Note: the PDK is modified. The flow below ran on IHP SG13G2 with a modified .lib file, in which the cells' delays, pin capacitances and power were randomly rescaled. The results are therefore not those of the original IHP SG13G2. The other PDK files (.lef, .gds, wire RC) are unchanged.

File: config.mk
export PLATFORM = ihp-sg13g2
export DESIGN_NAME = adc_capture_ctrl
export DESIGN_NICKNAME = d
export VERILOG_FILES = /design/src/rtl/adc_capture_ctrl.sv
export SDC_FILE = /design/constraint.sdc
export NUM_CORES = 1
export LEC_CHECK = 0
export BUFFER_PORTS_ARGS = -buffer_cell sg13g2_buf_2
export CAP_MARGIN = 20
export CORE_MARGIN = 20
export CORE_UTILIZATION = 30
export CTS_CLUSTER_DIAMETER = 50
export CTS_CLUSTER_SIZE = 4
export DETAILED_ROUTE_END_ITERATION = 10
export HOLD_SLACK_MARGIN = 0.12
export LIB_FILES = /design/modified/sg13g2_stdcell_typ_1p20V_25C.lib
export PLACE_DENSITY = 0.45
export RECOVER_POWER = 50
export SYNTH_ARGS = -nofsm -noshare
export SYNTH_HDL_FRONTEND = slang
export SYNTH_SLANG_ARGS = --single-unit
File: constraint.sdc
create_clock -name adc_sampleclk -period 2.69 [get_ports adc_sampleclk]
set_input_delay 0.269 -clock adc_sampleclk [delete_from_list [all_inputs] [get_ports adc_sampleclk]]
set_output_delay 0.269 -clock adc_sampleclk [all_outputs]
set_load 0.02 [all_outputs]
File: src/rtl/adc_capture_ctrl.sv
// ADC capture sequencer: arm, wait for a trigger, optional post-trigger delay,
// then hold capture_go_o while counting tuple writes until the limit or a FIFO overflow.
module adc_capture_ctrl #(
    parameter int SYNC_STAGES = 2,
    parameter int CNT_WIDTH   = 32
) (
    input  logic                 adc_sampleclk,
    input  logic                 ddr_usrreset,
    input  logic                 arm_i,
    input  logic                 trig_i,
    input  logic [1:0]           trig_mode_i,
    input  logic [CNT_WIDTH-1:0] trig_offset_i,
    input  logic [CNT_WIDTH-1:0] max_tuples_i,
    input  logic                 tuple_wr_i,
    input  logic                 fifo_full_i,
    output logic                 capture_go_o,
    output logic                 trig_status_o,
    output logic [2:0]           state_o,
    output logic                 done_o,
    output logic                 overflow_o,
    output logic [CNT_WIDTH-1:0] tuple_count_o
);

    typedef enum logic [2:0] {
        IDLE    = 3'd0,
        ARMED   = 3'd1,
        DELAY   = 3'd2,
        CAPTURE = 3'd3,
        DONE    = 3'd4
    } state_t;

    state_t                 state, state_nxt;
    logic [SYNC_STAGES-1:0] arm_sync, trig_sync;
    logic                   arm_s, arm_d, trig_s, trig_d;
    logic                   arm_rise, trig_event;
    logic [CNT_WIDTH-1:0]   count, count_nxt, count_inc;
    logic [CNT_WIDTH-1:0]   max_l, max_nxt, off_l, off_nxt, dly, dly_nxt;
    logic                   overflow, overflow_nxt;
    logic                   capture_go, done;

    // NOTE: sequential state is assigned with <= so every flop samples the pre-edge values.
    always_ff @(posedge adc_sampleclk or posedge ddr_usrreset) begin
        if (ddr_usrreset) begin
            arm_sync  <= '0;
            trig_sync <= '0;
            arm_d     <= 1'b0;
            trig_d    <= 1'b0;
        end else begin
            arm_sync  <= {arm_sync[SYNC_STAGES-2:0], arm_i};
            trig_sync <= {trig_sync[SYNC_STAGES-2:0], trig_i};
            arm_d     <= arm_s;
            trig_d    <= trig_s;
        end
    end

    assign arm_s     = arm_sync[SYNC_STAGES-1];
    assign trig_s    = trig_sync[SYNC_STAGES-1];
    assign arm_rise  = arm_s & ~arm_d;
    assign count_inc = (count == '1) ? count : count + CNT_WIDTH'(1);

    always_comb begin
        case (trig_mode_i)
            2'b00:   trig_event = trig_s & ~trig_d;
            2'b01:   trig_event = ~trig_s & trig_d;
            2'b10:   trig_event = trig_s;
            default: trig_event = ~trig_s;
        endcase
    end

    // NOTE: every signal gets a default before the case so no path leaves one unassigned (no latches).
    always_comb begin
        state_nxt    = state;
        count_nxt    = count;
        overflow_nxt = overflow;
        max_nxt      = max_l;
        off_nxt      = off_l;
        dly_nxt      = dly;
        case (state)
            IDLE: begin
                if (arm_rise) begin
                    state_nxt    = ARMED;
                    count_nxt    = '0;
                    overflow_nxt = 1'b0;
                    max_nxt      = max_tuples_i;
                    off_nxt      = trig_offset_i;
                end
            end
            ARMED: begin
                if (!arm_s) begin
                    state_nxt = IDLE;
                end else if (trig_event) begin
                    if (max_l == '0) begin
                        state_nxt = DONE;
                    end else if (off_l == '0) begin
                        state_nxt = CAPTURE;
                    end else begin
                        state_nxt = DELAY;
                        dly_nxt   = off_l - CNT_WIDTH'(1);
                    end
                end
            end
            DELAY: begin
                if (!arm_s) begin
                    state_nxt = IDLE;
                end else if (dly == '0) begin
                    state_nxt = CAPTURE;
                end else begin
                    dly_nxt = dly - CNT_WIDTH'(1);
                end
            end
            CAPTURE: begin
                // Disarm outranks the tuple write: that tuple is neither counted nor completes the run.
                if (!arm_s) begin
                    state_nxt = IDLE;
                end else if (tuple_wr_i) begin
                    count_nxt = count_inc;
                    if (fifo_full_i) begin
                        overflow_nxt = 1'b1;
                        state_nxt    = DONE;
                    end else if (count_inc == max_l) begin
                        state_nxt = DONE;
                    end
                end
            end
            DONE: begin
                if (!arm_s) state_nxt = IDLE;
            end
            default: state_nxt = IDLE;
        endcase
    end

    always_ff @(posedge adc_sampleclk or posedge ddr_usrreset) begin
        if (ddr_usrreset) begin
            state      <= IDLE;
            count      <= '0;
            overflow   <= 1'b0;
            max_l      <= '0;
            off_l      <= '0;
            dly        <= '0;
            capture_go <= 1'b0;
            done       <= 1'b0;
        end else begin
            state      <= state_nxt;
            count      <= count_nxt;
            overflow   <= overflow_nxt;
            max_l      <= max_nxt;
            off_l      <= off_nxt;
            dly        <= dly_nxt;
            // Registered from the next state so the level tracks CAPTURE with no decode glitches.
            capture_go <= (state_nxt == CAPTURE);
            done       <= (state_nxt == DONE);
        end
    end

    assign capture_go_o  = capture_go;
    assign trig_status_o = trig_s;
    assign state_o       = state;
    assign done_o        = done;
    assign overflow_o    = overflow;
    assign tuple_count_o = count;

endmodule

File: ihp-sg13g2_excerpts/config.mk
# Some lines of ihp-sg13g2/config.mk
# A value set with ?= is a default, which the design's own settings replace.
export DONT_USE_CELLS += \
sg13g2_lgcp_1 \
sg13g2_sighold \
sg13g2_slgcp_1 \
sg13g2_dfrbp_2
export CORE_MARGIN ?= 17.5
export PLACE_DENSITY ?= 0.65
export MIN_ROUTING_LAYER    ?= Metal2
export MAX_ROUTING_LAYER    ?= Metal5
File: ihp-sg13g2_excerpts/tech.lef
# Some lines of ihp-sg13g2/lef/sg13g2_tech.lef
LAYER Metal1
  TYPE ROUTING ;
  DIRECTION HORIZONTAL ;
  PITCH 0.42 ;
  WIDTH 0.16 ;
END Metal1
LAYER Metal2
  TYPE ROUTING ;
  DIRECTION VERTICAL ;
  PITCH 0.48 ;
  WIDTH 0.20 ;
END Metal2
LAYER Metal3
  TYPE ROUTING ;
  DIRECTION HORIZONTAL ;
  PITCH 0.42 ;
  WIDTH 0.20 ;
END Metal3
LAYER Metal4
  TYPE ROUTING ;
  DIRECTION VERTICAL ;
  PITCH 0.48 ;
  WIDTH 0.20 ;
END Metal4
LAYER Metal5
  TYPE ROUTING ;
  DIRECTION HORIZONTAL ;
  PITCH 0.42 ;
  WIDTH 0.20 ;
END Metal5
# Some lines of ihp-sg13g2/lef/sg13g2_stdcell.lef
SITE CoreSite
  CLASS CORE ;
  SIZE 0.48 BY 3.78 ;
END CoreSite
File: ihp-sg13g2_excerpts/setRC.tcl
# Some lines of ihp-sg13g2/setRC.tcl
# kohm/um and pF/um, for estimates until the routed wires are extracted.
set_layer_rc -layer Metal2 -resistance 2.53519E-03 -capacitance 1.69121E-04
set_layer_rc -layer Metal3 -resistance 1.54329E-03 -capacitance 1.82832E-04
set_layer_rc -layer Metal4 -resistance 6.31424E-04 -capacitance 1.66454E-04
set_layer_rc -layer Metal5 -resistance 6.84051E-04 -capacitance 8.57431E-05
set_wire_rc -signal -resistance 2.07259E-03 -capacitance 1.73072E-04
set_wire_rc -clock -resistance 2.48603E-03 -capacitance 1.44812E-04
File: ihp-sg13g2_excerpts/modified/cells.lib
/* modified .lib: these are not the original PDK's values */
/* An excerpt, not the whole library; the values are the modified ones that the flow read. Cells:
   for some kinds of gate, the type with the most instances after synthesis of run 1. It also covers
   part of the worst setup path after layout of run 1. Some of that path's arcs have their delay
   table, with only the index points near the path's slews and loads. Of an arc's conditions, only
   those that set its delay on the path are kept. Further tables are examples, with their first few
   index points only. Other cells, attributes and tables are omitted. */
/* /design/modified/sg13g2_stdcell_typ_1p20V_25C.lib (modified) */
library (sg13g2_stdcell_typ_1p20V_25C) {
  delay_model : table_lookup;
  capacitive_load_unit (1,pf);
  leakage_power_unit : "1pW";
  time_unit : "1ns";
  voltage_unit : "1V";
  nom_voltage : 1.2;
  power_lut_template (POWER_7x7ds1) {
    variable_1 : input_transition_time;
    variable_2 : total_output_net_capacitance;
  }
  lu_table_template (TIMING_DELAY_7x7ds1) {
    variable_1 : input_net_transition;
    variable_2 : total_output_net_capacitance;
  }
  power_lut_template (passive_POWER_7x1ds1) {
    variable_1 : input_transition_time;
  }
  cell (sg13g2_a21oi_1) {
    area : 9.072;
    cell_leakage_power : 290.772;
    pin (Y) {
      direction : "output";
      function : "!((A1*A2)+B1)";
    }
    pin (A1) {
      direction : "input";
      capacitance : 0.00298378;
    }
    pin (A2) {
      direction : "input";
      capacitance : 0.003019;
    }
    pin (B1) {
      direction : "input";
      capacitance : 0.00284951;
    }
  }
  cell (sg13g2_a221oi_1) {
    area : 14.5152;
    pin (Y) {
      direction : "output";
      function : "!((A1*A2)+(B1*B2)+C1)";
      timing () {
        related_pin : "A2";
        timing_sense : negative_unate;
        timing_type : combinational;
        when : "(A1 * !B1 * !B2 * !C1)";
        cell_fall (TIMING_DELAY_7x7ds1) {
          index_1 ("0.0186, 0.0966, 0.174");
          index_2 ("0.001, 0.0234, 0.039");
          values ( \
            "0.0507864, 0.14289, 0.203176", \
            "0.0813219, 0.177248, 0.237765", \
            "0.103108, 0.207989, 0.270279" \
          );
        }
      }
    }
    pin (A1) {
      direction : "input";
      capacitance : 0.00293688;
    }
    pin (A2) {
      direction : "input";
      capacitance : 0.00297245;
    }
    pin (B1) {
      direction : "input";
      capacitance : 0.00289528;
    }
    pin (B2) {
      direction : "input";
      capacitance : 0.00299038;
    }
    pin (C1) {
      direction : "input";
      capacitance : 0.00282734;
    }
  }
  cell (sg13g2_and2_1) {
    area : 9.072;
    cell_leakage_power : 180.269;
    pin (X) {
      direction : "output";
      function : "(A*B)";
      timing () {
        related_pin : "A";
        timing_sense : positive_unate;
        timing_type : combinational;
        cell_rise (TIMING_DELAY_7x7ds1) {
          index_1 ("0.0186, 0.0966");
          index_2 ("0.001, 0.0234");
          values ( \
            "0.0444193, 0.0905049", \
            "0.0659864, 0.112724" \
          );
        }
      }
    }
    pin (A) {
      direction : "input";
      capacitance : 0.00272054;
    }
    pin (B) {
      direction : "input";
      capacitance : 0.00271365;
    }
  }
  cell (sg13g2_buf_1) {
    area : 7.2576;
    cell_leakage_power : 200.777;
    pin (X) {
      direction : "output";
      function : "A";
      timing () {
        related_pin : "A";
        timing_sense : positive_unate;
        timing_type : combinational;
        cell_fall (TIMING_DELAY_7x7ds1) {
          index_1 ("0.0966, 0.174, 0.3294, 0.6408");
          index_2 ("0.0234, 0.039");
          values ( \
            "0.112287, 0.139897", \
            "0.129137, 0.156832", \
            "0.153725, 0.181346", \
            "0.187445, 0.215093" \
          );
        }
      }
    }
    pin (A) {
      direction : "input";
      capacitance : 0.00237656;
    }
  }
  cell (sg13g2_dfrbpq_1) {
    area : 48.9888;
    cell_leakage_power : 684.091;
    pin (Q) {
      direction : "output";
      function : "IQ";
      timing () {
        related_pin : "CLK";
        timing_sense : non_unate;
        timing_type : rising_edge;
        cell_rise (TIMING_DELAY_7x7ds1) {
          index_1 ("0.0186, 0.0966");
          index_2 ("0.0234, 0.039, 0.0648");
          values ( \
            "0.150658, 0.180113, 0.228985", \
            "0.176597, 0.206131, 0.254759" \
          );
        }
      }
    }
    pin (CLK) {
      direction : "input";
      capacitance : 0.00238192;
      internal_power () {
        rise_power (passive_POWER_7x1ds1) {
          index_1 ("0.0186, 0.0966, 0.174");
          values ( \
            "0.0180063, 0.0173766, 0.0174196" \
          );
        }
      }
    }
    pin (D) {
      direction : "input";
      capacitance : 0.00122087;
    }
    pin (RESET_B) {
      direction : "input";
      capacitance : 0.00437453;
    }
    ff (IQ,IQN) {
      clear : "RESET_B'";
      clocked_on : "CLK";
      next_state : "D";
    }
  }
  cell (sg13g2_inv_1) {
    area : 5.4432;
    cell_leakage_power : 151.208;
    pin (Y) {
      direction : "output";
      function : "!(A)";
      timing () {
        related_pin : "A";
        timing_sense : negative_unate;
        timing_type : combinational;
        cell_rise (TIMING_DELAY_7x7ds1) {
          index_1 ("0.0186, 0.0966, 0.174");
          index_2 ("0.001, 0.0234");
          values ( \
            "0.0172743, 0.0713134", \
            "0.0334601, 0.106998", \
            "0.0415458, 0.135265" \
          );
        }
      }
    }
    pin (A) {
      direction : "input";
      capacitance : 0.00272408;
    }
  }
  cell (sg13g2_mux2_1) {
    area : 18.144;
    cell_leakage_power : 532.092;
    pin (X) {
      direction : "output";
      function : "(!S*A0)+(S*A1)";
      timing () {
        related_pin : "A0";
        timing_sense : positive_unate;
        timing_type : combinational;
        cell_rise (TIMING_DELAY_7x7ds1) {
          index_1 ("0.0186, 0.0966, 0.174");
          index_2 ("0.001, 0.0234, 0.039");
          values ( \
            "0.0466575, 0.0883638, 0.114579", \
            "0.0676308, 0.109534, 0.135806", \
            "0.081903, 0.124333, 0.15069" \
          );
        }
      }
      internal_power () {
        related_pin : "S";
        rise_power (POWER_7x7ds1) {
          index_1 ("0.0186, 0.0966, 0.174");
          index_2 ("0.001, 0.0234, 0.039");
          values ( \
            "0.0118906, 0.0123892, 0.0124252", \
            "0.0117709, 0.0122442, 0.0123207", \
            "0.01173, 0.0121106, 0.0121913" \
          );
        }
      }
    }
    pin (A0) {
      direction : "input";
      capacitance : 0.00305861;
    }
    pin (A1) {
      direction : "input";
      capacitance : 0.00317307;
    }
    pin (S) {
      direction : "input";
      capacitance : 0.00555534;
    }
  }
  cell (sg13g2_nand2_1) {
    area : 7.2576;
    cell_leakage_power : 181.178;
    pin (Y) {
      direction : "output";
      function : "!(A*B)";
    }
    pin (A) {
      direction : "input";
      capacitance : 0.00239532;
    }
    pin (B) {
      direction : "input";
      capacitance : 0.00247184;
    }
  }
  cell (sg13g2_nand4_1) {
    area : 10.8864;
    pin (Y) {
      direction : "output";
      function : "!(A*B*C*D)";
      timing () {
        related_pin : "D";
        timing_sense : negative_unate;
        timing_type : combinational;
        cell_fall (TIMING_DELAY_7x7ds1) {
          index_1 ("0.0186, 0.0966");
          index_2 ("0.039, 0.0648");
          values ( \
            "0.249235, 0.380591", \
            "0.268382, 0.400268" \
          );
        }
      }
    }
    pin (A) {
      direction : "input";
      capacitance : 0.00238295;
    }
    pin (B) {
      direction : "input";
      capacitance : 0.00249858;
    }
    pin (C) {
      direction : "input";
      capacitance : 0.00251413;
    }
    pin (D) {
      direction : "input";
      capacitance : 0.00248945;
    }
  }
  cell (sg13g2_nor2_1) {
    area : 7.2576;
    cell_leakage_power : 183.261;
    pin (Y) {
      direction : "output";
      function : "!(A+B)";
    }
    pin (A) {
      direction : "input";
      capacitance : 0.00304068;
    }
    pin (B) {
      direction : "input";
      capacitance : 0.00291906;
    }
  }
  cell (sg13g2_nor4_1) {
    area : 10.8864;
    pin (Y) {
      direction : "output";
      function : "!(A+B+C+D)";
      timing () {
        related_pin : "B";
        timing_sense : negative_unate;
        timing_type : combinational;
        cell_rise (TIMING_DELAY_7x7ds1) {
          index_1 ("0.174, 0.3294");
          index_2 ("0.001, 0.0234");
          values ( \
            "0.146683, 0.408107", \
            "0.169379, 0.446599" \
          );
        }
      }
    }
    pin (A) {
      direction : "input";
      capacitance : 0.00298675;
    }
    pin (B) {
      direction : "input";
      capacitance : 0.003003;
    }
    pin (C) {
      direction : "input";
      capacitance : 0.00297233;
    }
    pin (D) {
      direction : "input";
      capacitance : 0.00283259;
    }
  }
  cell (sg13g2_o21ai_1) {
    area : 9.072;
    cell_leakage_power : 207.69;
    pin (Y) {
      direction : "output";
      function : "!((A1+A2)*B1)";
      timing () {
        related_pin : "A2";
        timing_sense : negative_unate;
        timing_type : combinational;
        cell_fall (TIMING_DELAY_7x7ds1) {
          index_1 ("0.0966, 0.174, 0.3294, 0.6408");
          index_2 ("0.001, 0.0234, 0.039");
          values ( \
            "0.0481755, 0.129931, 0.179993", \
            "0.0579589, 0.152192, 0.204627", \
            "0.0695324, 0.188041, 0.24679", \
            "0.0815469, 0.242112, 0.314232" \
          );
        }
      }
      internal_power () {
        related_pin : "B1";
        rise_power (POWER_7x7ds1) {
          index_1 ("0.0186, 0.0966, 0.174");
          index_2 ("0.001, 0.0234, 0.039");
          values ( \
            "0.00298622, 0.00389179, 0.00387835", \
            "0.00271579, 0.0034756, 0.00354432", \
            "0.00297724, 0.00322053, 0.00346097" \
          );
        }
      }
    }
    pin (A1) {
      direction : "input";
      capacitance : 0.00350641;
    }
    pin (A2) {
      direction : "input";
      capacitance : 0.00347422;
    }
    pin (B1) {
      direction : "input";
      capacitance : 0.00333802;
    }
  }
  cell (sg13g2_or3_1) {
    area : 12.7008;
    cell_leakage_power : 292.615;
    pin (X) {
      direction : "output";
      function : "(A+B+C)";
      timing () {
        related_pin : "A";
        timing_sense : positive_unate;
        timing_type : combinational;
        cell_rise (TIMING_DELAY_7x7ds1) {
          index_1 ("0.0186, 0.0966");
          index_2 ("0.001, 0.0234, 0.039");
          values ( \
            "0.0716576, 0.146739, 0.195257", \
            "0.117041, 0.192559, 0.241033" \
          );
        }
      }
    }
    pin (A) {
      direction : "input";
      capacitance : 0.00272394;
    }
    pin (B) {
      direction : "input";
      capacitance : 0.00265401;
    }
    pin (C) {
      direction : "input";
      capacitance : 0.00252323;
    }
  }
  cell (sg13g2_xnor2_1) {
    area : 14.5152;
    cell_leakage_power : 447.964;
    pin (Y) {
      direction : "output";
      function : "!(A^B)";
      timing () {
        related_pin : "A";
        timing_sense : non_unate;
        timing_type : combinational;
        cell_rise (TIMING_DELAY_7x7ds1) {
          index_1 ("0.0186, 0.0966, 0.174");
          index_2 ("0.001, 0.0234, 0.039");
          values ( \
            "0.0364454, 0.124898, 0.185152", \
            "0.0548983, 0.146451, 0.206949", \
            "0.0663616, 0.165066, 0.226087" \
          );
        }
      }
    }
    pin (A) {
      direction : "input";
      capacitance : 0.00562179;
    }
    pin (B) {
      direction : "input";
      capacitance : 0.00508831;
    }
  }
}
# results with the modified .lib
# [The excerpt's cells in the synthesized netlist of run 1]
[synth_cells_by_type] cell="dfrbpq_1" n=139 total_area_um2=6809.4
[synth_cells_by_type] cell="o21ai_1" n=95 total_area_um2=861.8
[synth_cells_by_type] cell="mux2_1" n=88 total_area_um2=1596.7
[synth_cells_by_type] cell="nand2_1" n=88 total_area_um2=638.7
[synth_cells_by_type] cell="nor2_1" n=70 total_area_um2=508.0
[synth_cells_by_type] cell="a21oi_1" n=62 total_area_um2=562.5
[synth_cells_by_type] cell="buf_1" n=59 total_area_um2=428.2
[synth_cells_by_type] cell="nor4_1" n=42 total_area_um2=457.2
[synth_cells_by_type] cell="inv_1" n=39 total_area_um2=212.3
[synth_cells_by_type] cell="xnor2_1" n=35 total_area_um2=508.0
[synth_cells_by_type] cell="and2_1" n=30 total_area_um2=272.2
[synth_cells_by_type] cell="nand4_1" n=27 total_area_um2=293.9
[synth_cells_by_type] cell="a221oi_1" n=8 total_area_um2=116.1
[synth_cells_by_type] cell="or3_1" n=8 total_area_um2=101.6
[synth_cells_by_type] cell="other types (17)" n=268 total_area_um2=2840.4
[synth_cells_by_type] cell="all cells" n=1058 total_area_um2=16207.1

# [Slew, load and delay along the final worst setup path of run 1]
# Loads are pin plus wire capacitance. Wire resistance can move a delay away from a plain table lookup.
[layout_launch] path_kind="register -> register" launch_clock_arrival_ns=0.2866
[layout_arcs] cell="dfrbpq_1" arc="CLK to Q" edge_in_out="rise to rise" wire_delay_in_ns=0.0000 input_transition_ns=0.0174 fanout=6 load_pF=0.0318 arc_delay_ns=0.1661 t_out_ns=0.4527
[layout_arcs] cell="nand4_1" arc="D to Y" edge_in_out="rise to fall" wire_delay_in_ns=0.0002 input_transition_ns=0.0915 fanout=7 load_pF=0.0398 arc_delay_ns=0.2706 t_out_ns=0.7234
[layout_arcs] cell="nor4_1" arc="B to Y" edge_in_out="fall to rise" wire_delay_in_ns=0.0009 input_transition_ns=0.2933 fanout=5 load_pF=0.0216 arc_delay_ns=0.4153 t_out_ns=1.1396
[layout_arcs] cell="nand3_1" arc="B to Y" edge_in_out="rise to fall" wire_delay_in_ns=0.0004 input_transition_ns=0.3982 fanout=7 load_pF=0.0389 arc_delay_ns=0.2812 t_out_ns=1.4212
[layout_arcs] cell="buf_1" arc="A to X" edge_in_out="fall to fall" wire_delay_in_ns=0.0007 input_transition_ns=0.2369 fanout=7 load_pF=0.0324 arc_delay_ns=0.1547 t_out_ns=1.5766
[layout_arcs] cell="o21ai_1" arc="B1 to Y" edge_in_out="fall to rise" wire_delay_in_ns=0.0006 input_transition_ns=0.0850 fanout=1 load_pF=0.0040 arc_delay_ns=0.0456 t_out_ns=1.6227
[layout_arcs] cell="a221oi_1" arc="A2 to Y" edge_in_out="rise to fall" wire_delay_in_ns=0.0000 input_transition_ns=0.0672 fanout=1 load_pF=0.0120 arc_delay_ns=0.1160 t_out_ns=1.7387
[layout_arcs] cell="a221oi_1" arc="C1 to Y" edge_in_out="fall to rise" wire_delay_in_ns=0.0002 input_transition_ns=0.1038 fanout=1 load_pF=0.0063 arc_delay_ns=0.1215 t_out_ns=1.8604
[layout_arcs] cell="nand3b_1" arc="C to Y" edge_in_out="rise to fall" wire_delay_in_ns=0.0001 input_transition_ns=0.1347 fanout=2 load_pF=0.0154 arc_delay_ns=0.1217 t_out_ns=1.9821
[layout_arcs] cell="nor4_2" arc="B to Y" edge_in_out="fall to rise" wire_delay_in_ns=0.0003 input_transition_ns=0.0998 fanout=3 load_pF=0.0154 arc_delay_ns=0.2107 t_out_ns=2.1930
[layout_arcs] cell="o21ai_1" arc="A2 to Y" edge_in_out="rise to fall" wire_delay_in_ns=0.0002 input_transition_ns=0.1822 fanout=1 load_pF=0.0024 arc_delay_ns=0.0643 t_out_ns=2.2576
[layout_capture] arrival_time_ns=2.2576 required_ns=2.8931 slack_ns=0.6355

# results with the modified .lib
==> flow_metrics.py, run 1 <==
metrics = {
    "status": {
        "outcome": "finished, violations left",
        "violations": "fanout limit",
    },
    "die": {
        "tap_cells": 0,
        "die_area_um2": 74200,
        "fp.dieH_um": 272,
        "fp-row-count": 60,
        "coreArea_um2": 52600,
        "chipWidth_um": 272,
        "start_util_pct": 30.8,
        "io_pins": 111,
    },
    "yosys": {
        "synth_fp_nets": 1130,
        "synth_ff_type": "dfrbpq_1",
        "synth_compound_area_share_pct": 12.6,
        "netlist_area_um2": 16200,
        "yosysSeqAreaShare_pct": 42.0,
        "synth-xor-area-share_pct": 4.66,
        "ys_top_cells_by_area": "dfrbpq_1 42%, mux2_1 9.9%, o21ai_1 5.3%",
        "yosysUniqueCellTypes": 31,
        "yosys.area.top_type": "dfrbpq_1",
        "synth_comb_area_leader": "simple AND/OR/NAND/NOR gates",
        "synth_seq_cells": 139,
        "avgSynthCellArea_um2": 15.3,
        "yosys_warnings": 1,
        "synth_top_area_share_pct": 42.0,
        "synthMuxAreaShare_pct": 9.85,
        "synth-simple-area-share_pct": 25.0,
        "synthCells": 1058,
    },
    "clock_tree": {
        "insertion_delay_ns": 0.29,
        "cts_tree": "built",
        "htreeDepth": 5,
        "cts.sinks": 139,
        "root_buffer": "buf_8",
        "clk_path_buf_depth": 3,
        "clkTransAtPathRegs_ns": 0.02,
        "numCtsBuffers": 49,
    },
    "pwr": {
        "internal_power_w": 0.00994,
        "combPwrFrac_pct": 13.2,
        "p_leak_nw": 4800,
        "power.share.sequential_pct": 52.6,
        "p_per_area_nw_per_um2": 595,
        "switching_share_pct": 15.5,
        "pwr-share-clk_pct": 34.2,
        "irDropWorstVdd_mv": 7.31,
        "p_switching_w": 0.00182,
    },
    "sta": {
        "slew_violations": 0,
        "finalCritPeriodShare_pct": 76.4,
        "finalSetupTns_ns": 0,
        "fin_skew_ns": 0.00659,
        "rsz0062_at_grt": "false",
        "max-slew-margin-rel_pct": 80.1,
        "drv_fanout": 1,
        "finalHoldViolCount": 0,
        "finalSetupViolCount": 0,
        "fmax_mhz": 487,
        "fin_crit_ns": 2.05,
        "holdWs_ns": 0.128,
        "worst_pin_slew_ns": 0.498,
    },
    "layout": {
        "nets": 1362,
        "antennaDiodeCount": 0,
        "area_delta_synth_final_pct": 22.0,
        "drive_gt1_share_pct": 10.5,
        "fillers": 3367,
    },
    "place": {
        "port_buffers": 110,
        "dp_hpwl_um": 33200,
        "gp_congestion": 0.519,
    },
    "worst_setup_path": {
        "crit_type": "flop to flop",
        "cp-end-kind": "flop",
        "arrival_ns": 2.26,
        "worst_setup_path_start_kind": "flop",
        "timing.critical_path.required_ns": 2.89,
        "r2r_setup_slack_ns": 0.64,
        "crit_fanout": 7,
    },
    "detailed_routing": {
        "ant_nets": 0,
        "drc": 0,
        "wl_metal4_um": 930,
        "wire_per_inst_um": 32.7,
        "top_layer": "Metal5",
        "firstDrtPassIters": 5,
        "wl_metal3_um": 21600,
        "wirelength_metal2_um": 19800,
        "vias": 8544,
        "via_per_inst": 6.58,
        "drt-total-wl_um": 42500,
        "drt_iter0_drc": 415,
    },
    "global_route": {
        "grt_start_max_net_pins": 17,
        "grt_pass1_wl_um": 63600,
        "grt_antenna_before_repair": 0,
        "gr-total-overflow": 0,
        "grt_usage_pct": 7.51,
        "grt_pass1_vias": 8916,
    },
    "worst_hold_path": {
        "hp-class": "flop to flop",
    },
    "job": {
        "maxCapViolCount": 0,
    },
}
## layer usage
| metal | GRT usage [%] | up-vias |
|---|---|---|
| Metal5 | 0.0794 | - |
| Metal1 | - | 4327 |
| Metal2 | 16.4 | 4043 |
| Metal4 | 0.0292 | 6 |
| Metal3 | 13.7 | 168 |
## worst max-delay path, cell delays in order (launching register included)
cell	delay, ns
dfrbpq_1	0.17
nand4_1	0.27
nor4_1	0.42
nand3_1	0.28
buf_1	0.15
o21ai_1	0.05
a221oi_1	0.12
a221oi_1	0.12
nand3b_1	0.12
nor4_2	0.21
o21ai_1	0.06
## what timing repair did
action / CTS / global route
setup buffers: 0 / 0
setup endpoints to repair: 0 / 0
resized for setup: 0 / 0
hold buffers: 66 / 0
endpoints found under the hold margin: 66 / 0
## area by class of cell
type                            instances  area (um^2)  area share (%)
Clock buffer                           60         1580            8.01
Inverter                               39          212            1.07
Multi-Input combinational cell        789         8450            42.7
Sequential cell                       139         6810            34.4
Timing Repair Buffer                  272         2720            13.7
## Yosys cell counts, types with 8 or more instances
master	instances
or2_1	8
buf_1	59
nand2_1	88
nand3b_1	11
mux2_1	88
nor3_1	61
dfrbpq_1	139
nand2b_1	23
nor2_1	70
or3_1	8
nor4_1	42
a221oi_1	8
a22oi_1	24
a21o_1	19
xnor2_1	35
xor2_1	17
nand4_1	27
nand3_1	42
inv_1	39
o21ai_1	95
nor2b_1	8
and2_1	30
buf_2	28
a21oi_1	62
## metrics by stage
stage / utilization [%] / area, um^2 / std cells / setup slack [ns] / power [W]
finish: 37.6 / 19800 / 1299 / 0.636 / 0.0118
global route: 37.6 / 19800 / 1299 / 0.518 / 0.0121
CTS: 37.7 / 19800 / 1299 / 0.702 / 0.0118
detailed placement: 32.7 / 17200 / 1173 / 0.710 / 0.00767
global placement: 32.7 / 17200 / 1173 / 0.750 / 0.00767
floorplan: - / 16200 / 1058 / 0.650 / 0.00722
## state kept, by name (all words and copies together), names as in the netlist
name / flops
overflow_o: 1
done_o: 1
tuple_count_o: 32
off_l: 32
trig_sync: 2
capture_go_o: 1
state_o: 2
arm_sync: 2
trig_d: 1
max_l: 32
dly: 32
arm_d: 1
## power groups by stage
| stage | sequential [W] | combinational [W] | clock, W |
|---|---|---|---|
| 2_1_floorplan | 0.00603 | 0.00120 | 0 |
| 3_3_place_gp | 0.00623 | 0.00144 | 0 |
| 3_5_place_dp | 0.00622 | 0.00145 | 0 |
| 4_1_cts | 0.00620 | 0.00155 | 0.00406 |
| 5_1_grt | 0.00626 | 0.00169 | 0.00417 |
| 6_report | 0.00619 | 0.00155 | 0.00403 |
## logic make-up after synthesis
logic type,count (synthesis)
xor+xnor,52
simple gates,441
compound gates,208
mux,88
buf+inv,130
flops,139
## placed cells by master, fill, tap and decap left out, types with 23 or more instances in the layout
cell             n
and2_1          30
nor4_1          42
xnor2_1         35
buf_2           80
dfrbpq_1       139
inv_1           39
nand4_1         27
nand3_1         42
mux2_1          88
a22oi_1         24
nor2_1          70
o21ai_1         95
buf_8           33
dlygate4sd3_1   66
nor3_1          61
buf_1          137
nand2_1         88
nand2b_1        23
a21oi_1         62
## worst paths after layout
kind                                end               from  cells past startpoint
min reg2reg                trig_sync[1]       trig_sync[0]                      0
min in group asynchronous  trig_sync[0]       ddr_usrreset                      2
max                          state_o[0]  tuple_count_o[26]                     10
min                        trig_sync[1]       trig_sync[0]                      0
max reg2reg                  state_o[0]  tuple_count_o[26]                     10
max in group asynchronous      max_l[1]       ddr_usrreset                      6
Power figures use the tool's default switching activity.
==> run 2, diff against run 1 <==
==> constraint.sdc (replaced) <==
create_clock -name adc_sampleclk -period 2 [get_ports adc_sampleclk]
set_input_delay 0.2 -clock adc_sampleclk [delete_from_list [all_inputs] [get_ports adc_sampleclk]]
set_output_delay 0.2 -clock adc_sampleclk [all_outputs]
set_load 0.02 [all_outputs]
# results with the modified .lib
==> run 2 against run 1 <==
The run still ends with fanout limit unresolved; power is 35% higher; critical path depth increased by 1; clock-buffer cell count stayed put; via count fell by 1.1%; die area did not move; hold slack worse by 0.00063 ns; critical path type unchanged; critical endpoint is now capture_go_o; largest power group unchanged; highest routed layer is now Metal4.
==> flow_metrics.py, run 2 (same netlist as run 1, synthesis figures left out) <==
metrics = {
    "detailed_routing": {
        "ant_nets": 0,
        "drc": 0,
        "drt-total-wl_um": 43000,
        "vias": 8451,
        "firstDrtPassIters": 4,
        "via_per_inst": 6.39,
        "wire_per_inst_um": 32.5,
        "drt_iter0_drc": 316,
    },
    "pwr": {
        "power_w": 0.0158,
        "p_per_area_nw_per_um2": 793,
        "irDropWorstVdd_mv": 17.8,
        "p_leak_nw": 4760,
    },
    "layout": {
        "nets": 1386,
        "fillers": 3417,
        "final_common_cell": "buf_1",
        "stdcell_count": 1323,
        "finalInstanceArea_um2": 20000,
        "drive_gt1_share_pct": 11.6,
        "antennaDiodeCount": 0,
        "final_cell_mix": "143 x buf_1, 139 x dfrbpq_1, 96 x buf_2, 95 x o21ai_1",
        "area_delta_synth_final_pct": 23.4,
    },
    "clock_tree": {
        "htreeDepth": 5,
        "clkTransAtPathRegs_ns": 0.02,
        "clk_path_buf_depth": 3,
        "cts_tree": "built",
        "cts.sinks": 139,
        "numCtsBuffers": 49,
        "root_buffer": "buf_8",
        "cts_setup_buffers": 0,
        "insertion_delay_ns": 0.29,
    },
    "sta": {
        "rsz0062_at_grt": "false",
        "holdWs_ns": 0.127,
        "finalSetupTns_ns": 0,
        "finalSetupViolCount": 0,
        "fmax_mhz": 553,
        "finalCritPeriodShare_pct": 90.4,
        "finalHoldViolCount": 0,
        "max-slew-margin-rel_pct": 85.0,
        "fin_skew_ns": 0.00820,
        "slew_violations": 0,
        "worst_pin_slew_ns": 0.375,
        "drv_fanout": 1,
        "fin_crit_ns": 1.81,
    },
    "status": {
        "outcome": "finished, violations left",
        "violations": "fanout limit",
    },
    "place": {
        "gp_congestion": 0.516,
        "port_buffers": 110,
        "dp_hpwl_um": 33700,
        "post_dp_cell_area_um2": 17400,
        "placed_cells": 1196,
    },
    "worst_setup_path": {
        "timing.critical_path.required_ns": 2.20,
        "crit_family": "simple AND/OR/NAND/NOR gates",
        "r2r_start": "tuple_count_o[7]",
        "crit_type": "flop to flop",
        "worst_setup_path_start_kind": "flop",
        "slowest_delay_ns": 0.42,
        "cp-end-kind": "flop",
        "cp_common_cell": "o21ai_1",
        "critPathBufInv": 2,
        "cp_cell_sequence": "nand4_1 > or4_1 > buf_1 > buf_1 > or3_1 > a21oi_1 > o21ai_1 > o21ai_1 > nand4_1 > nor4_2 > o21ai_1",
        "slowest_stage": "or4_1",
        "critPathLaunch": "tuple_count_o[7]",
        "crit_fanout": 8,
        "arrival_ns": 2.01,
    },
    "job": {
        "maxCapViolCount": 0,
    },
    "global_route": {
        "grt_antenna_before_repair": 0,
        "gr-total-overflow": 0,
        "grt_pass1_wl_um": 64200,
        "grt_pass1_vias": 8935,
        "grt_start_max_net_pins": 17,
        "grt_usage_pct": 7.58,
    },
    "die": {
        "io_pins": 111,
        "fp.dieH_um": 272,
        "fp-row-count": 60,
        "die_area_um2": 74200,
        "start_util_pct": 30.8,
        "chipWidth_um": 272,
        "tap_cells": 0,
        "coreArea_um2": 52600,
    },
    "worst_hold_path": {
        "min_from": "trig_sync[0]",
        "hp-class": "flop to flop",
    },
}
==> run 2: cell count changes in the layout (fill, tap and decap cells not counted), sizes merged <==
cell and delta:
dlygate4sd3 +1, buf +23
==> run 2: repair_timing <==
action / CTS / global route
gates resized for setup: 0 / 1
endpoints found under the setup margin: 0 / 7
hold buffers: 67 / 0
hold endpoints to repair: 68 / 0
==> run 2: through the flow <==
stage | setup WS (ns) | utilization, %
2_1_floorplan | 0.0293 | -
3_3_place_gp | 0.160 | 33.0
3_5_place_dp | 0.155 | 33.0
4_1_cts | 0.150 | 38.1
5_1_grt | 0.0316 | 38.0
6_report | 0.192 | 38.0
==> run 2: per-layer routing <==
layer   up-vias  GRT usage [%]  routed length [um]
Metal5        -              0                   0
Metal4        0              0                 640
Metal3      121           14.3               22400
Metal2     3961           16.1               20000
Metal1     4369              -                   -
==> run 2: final cells by class <==
type	count	area [um^2]	area share, %
Inverter	39	212	1.06
Sequential cell	139	6810	34.1
Clock buffer	60	1580	7.92
Timing Repair Buffer	296	2940	14.7
Multi-Input combinational cell	789	8450	42.3
==> run 2: final timing paths <==
check	to	slack, ns	cells past startpoint
worst min register to register	trig_sync[1]	0.13	0
min in group asynchronous	max_l[27]	0.22	2
worst max register to register	capture_go_o	0.19	11
worst min-delay path	trig_sync[1]	0.13	0
worst max-delay path	capture_go_o	0.19	11
max in group asynchronous	max_l[1]	1.25	5
==> run 2: worst reg2reg max path: cells and delay by family, from the launching register on <==
family	cells	stage delay [ns]
AOI/OAI and AO/OA	4	0.27
and+or+nand+nor	5	1.04
DFF	1	0.18
buffers and inverters	2	0.24
==> run 2: report_power, final <==
| part | internal, W | switching (W) | total [W] |
|---|---|---|---|
| Sequential | 0.00774 | 0.000582 | 0.00832 |
| Clock | 0.00434 | 0.00106 | 0.00540 |
| Combinational | 0.00131 | 0.000808 | 0.00212 |
| Total | 0.0134 | 0.00245 | 0.0158 |
==> run 3, diff against run 2 <==
==> constraint.sdc (replaced) <==
create_clock -name adc_sampleclk -period 2.3 [get_ports adc_sampleclk]
set_input_delay 0.23 -clock adc_sampleclk [delete_from_list [all_inputs] [get_ports adc_sampleclk]]
set_output_delay 0.23 -clock adc_sampleclk [all_outputs]
set_load 0.02 [all_outputs]
# results with the modified .lib
==> run 3 against run 2 <==
The flow still finishes with violations (fanout limit); largest cell class unchanged; non-clock buffer count fell by 15; setup slack improved by 0.12 ns; critical path depth fell by 2; hold slack improved by 0.00080 ns; cell area fell by 0.67%; global-route usage fell by 0.080 points; via count fell by 0.60%; utilization fell by 0.26 points; cell count fell by 1.1%; first-iteration DRC count rose by 29%; critical endpoint is now state_o[1]; die area did not move.
==> flow_metrics.py, run 3 (same netlist as run 1, synthesis figures left out) <==
metrics = {
    "status": {
        "outcome": "finished, violations left",
        "violations": "fanout limit",
    },
    "clock_tree": {
        "cts.sinks": 139,
        "htreeDepth": 5,
        "insertion_delay_ns": 0.30,
        "root_buffer": "buf_8",
        "clk_path_buf_depth": 3,
        "cts_resized": 0,
        "numCtsBuffers": 49,
        "clkTransAtPathRegs_ns": 0.02,
        "cts_tree": "built",
    },
    "sta": {
        "fin_skew_ns": 0.0172,
        "rsz0062_at_grt": "false",
        "finalSetupTns_ns": 0,
        "drv_fanout": 1,
        "finalHoldViolCount": 0,
        "holdWs_ns": 0.128,
        "worst_pin_slew_ns": 0.624,
        "finalWorstSetupSlack_ns": 0.308,
        "slew_violations": 0,
        "max-slew-margin-rel_pct": 75.1,
        "fmax_mhz": 502,
        "finalCritPeriodShare_pct": 86.6,
        "fin_crit_ns": 1.99,
        "finalSetupViolCount": 0,
    },
    "die": {
        "io_pins": 111,
        "die_area_um2": 74200,
        "fp.dieH_um": 272,
        "start_util_pct": 30.8,
        "coreArea_um2": 52600,
        "chipWidth_um": 272,
        "fp-row-count": 60,
        "tap_cells": 0,
    },
    "detailed_routing": {
        "drt_iter0_drc": 409,
        "via_per_inst": 6.42,
        "drt-total-wl_um": 42300,
        "wire_per_inst_um": 32.3,
        "wirelength_metal2_um": 19800,
        "firstDrtPassIters": 4,
        "vias": 8400,
        "ant_nets": 0,
        "drc": 0,
        "wl_metal3_um": 21900,
        "wl_metal4_um": 610,
    },
    "pwr": {
        "irDropWorstVdd_mv": 15.4,
        "p_leak_nw": 4790,
        "p_per_area_nw_per_um2": 692,
    },
    "place": {
        "gp_congestion": 0.517,
        "port_buffers": 110,
        "post-place-ws_ns": 0.336,
        "dp_hpwl_um": 33000,
        "placed_cells": 1181,
        "post_dp_cell_area_um2": 17200,
    },
    "layout": {
        "nets": 1371,
        "finalInstanceArea_um2": 19900,
        "area_delta_synth_final_pct": 22.5,
        "stdcell_count": 1308,
        "fillers": 3403,
        "multi_input_area_um2": 8450,
        "final_cell_mix": "139 x dfrbpq_1, 137 x buf_1, 95 x o21ai_1",
        "final-seq-area_um2": 6810,
        "antennaDiodeCount": 0,
        "final_common_cell": "dfrbpq_1",
        "drive_gt1_share_pct": 11.0,
    },
    "worst_setup_path": {
        "crit_fanout": 8,
        "critPathBufInv": 0,
        "worst_setup_path_start_kind": "flop",
        "r2r_setup_slack_ns": 0.31,
        "cp-end-kind": "flop",
        "crit_type": "flop to flop",
        "slowest_delay_ns": 0.37,
        "r2r-end": "state_o[1]",
        "arrival_ns": 2.19,
        "crit_family": "simple AND/OR/NAND/NOR gates",
        "timing.critical_path.required_ns": 2.50,
        "r2r_cells": 9,
        "r2r_start": "tuple_count_o[26]",
        "cp_cell_sequence": "nand4_1 > or4_1 > nor3_2 > a21o_1 > nand3_1 > a221oi_1 > nand3b_1 > nor4_2 > o21ai_1",
        "slowest_stage": "or4_1",
    },
    "worst_hold_path": {
        "hp-class": "flop to flop",
        "min_to": "trig_sync[1]",
        "min_from": "trig_sync[0]",
        "holdPathStages": 0,
    },
    "job": {
        "maxCapViolCount": 0,
    },
    "global_route": {
        "grt_pass1_vias": 8990,
        "grt_antenna_before_repair": 0,
        "grt_usage_pct": 7.50,
        "gr-total-overflow": 0,
        "grt_start_max_net_pins": 17,
        "grt_pass1_wl_um": 63500,
    },
}
==> run 3: cell count changes in the layout (fill, tap and decap cells not counted) <==
cell     before  now
buf_1       143  137
buf_2        96   88
buf_4         1    0
nor2b_1       7    8
nor2b_2       1    0
==> run 3: layer usage <==
layer	track usage (%)	vias to the layer above	part of all wire, %
Metal1	-	4356	-
Metal2	16.1	3931	47
Metal3	14.0	113	52
Metal4	0.0117	0	1.4
Metal5	0	-	0
==> run 3: power breakdown <==
group | switching (W) | internal [W]
clock network | 0.000925 | 0.00378
registers | 0.000497 | 0.00673
logic | 0.000691 | 0.00112
==> run 3: per-stage QoR <==
stage / util (%) / total power [W]
3_5_place_dp: 32.8 / 0.00897
2_1_floorplan: - / 0.00845
3_3_place_gp: 32.8 / 0.00896
4_1_cts: 37.9 / 0.0138
6_report: 37.8 / 0.0137
5_1_grt: 37.8 / 0.0142
==> run 3: final cells by class <==
class,instances,area share [%]
Multi-Input combinational cell,789,42.5
Sequential cell,139,34.3
Timing Repair Buffer,281,14.1
Clock buffer,60,7.98
Inverter,39,1.07
==> run 3: how the worst max path moves through the flow <==
| stage | startpoint | to | depth (start not counted) |
|---|---|---|---|
| 2_1_floorplan | ddr_usrreset | arm_d | 1 |
| 3_5_place_dp | tuple_count_o[26] | capture_go_o | 9 |
| 3_3_place_gp | tuple_count_o[26] | capture_go_o | 10 |
| 5_1_grt | tuple_count_o[26] | state_o[1] | 10 |
| 6_report | tuple_count_o[26] | state_o[1] | 9 |
| 4_1_cts | tuple_count_o[26] | capture_go_o | 9 |
==> run 3: timing repair <==
action | in CTS | in global routing
endpoints found under the setup margin | 0 | 0
hold buffers | 67 | 0
setup buffers | 0 | 0
endpoints found under the hold margin | 68 | 0
==> run 3: worst register-to-register path: cells and delay by family, from the launching register on <==
kind             cells  stage delay (ns)
AND/OR/NAND/NOR      6             1.39
flip-flops           1             0.17
AO/OA/AOI/OAI        3             0.36
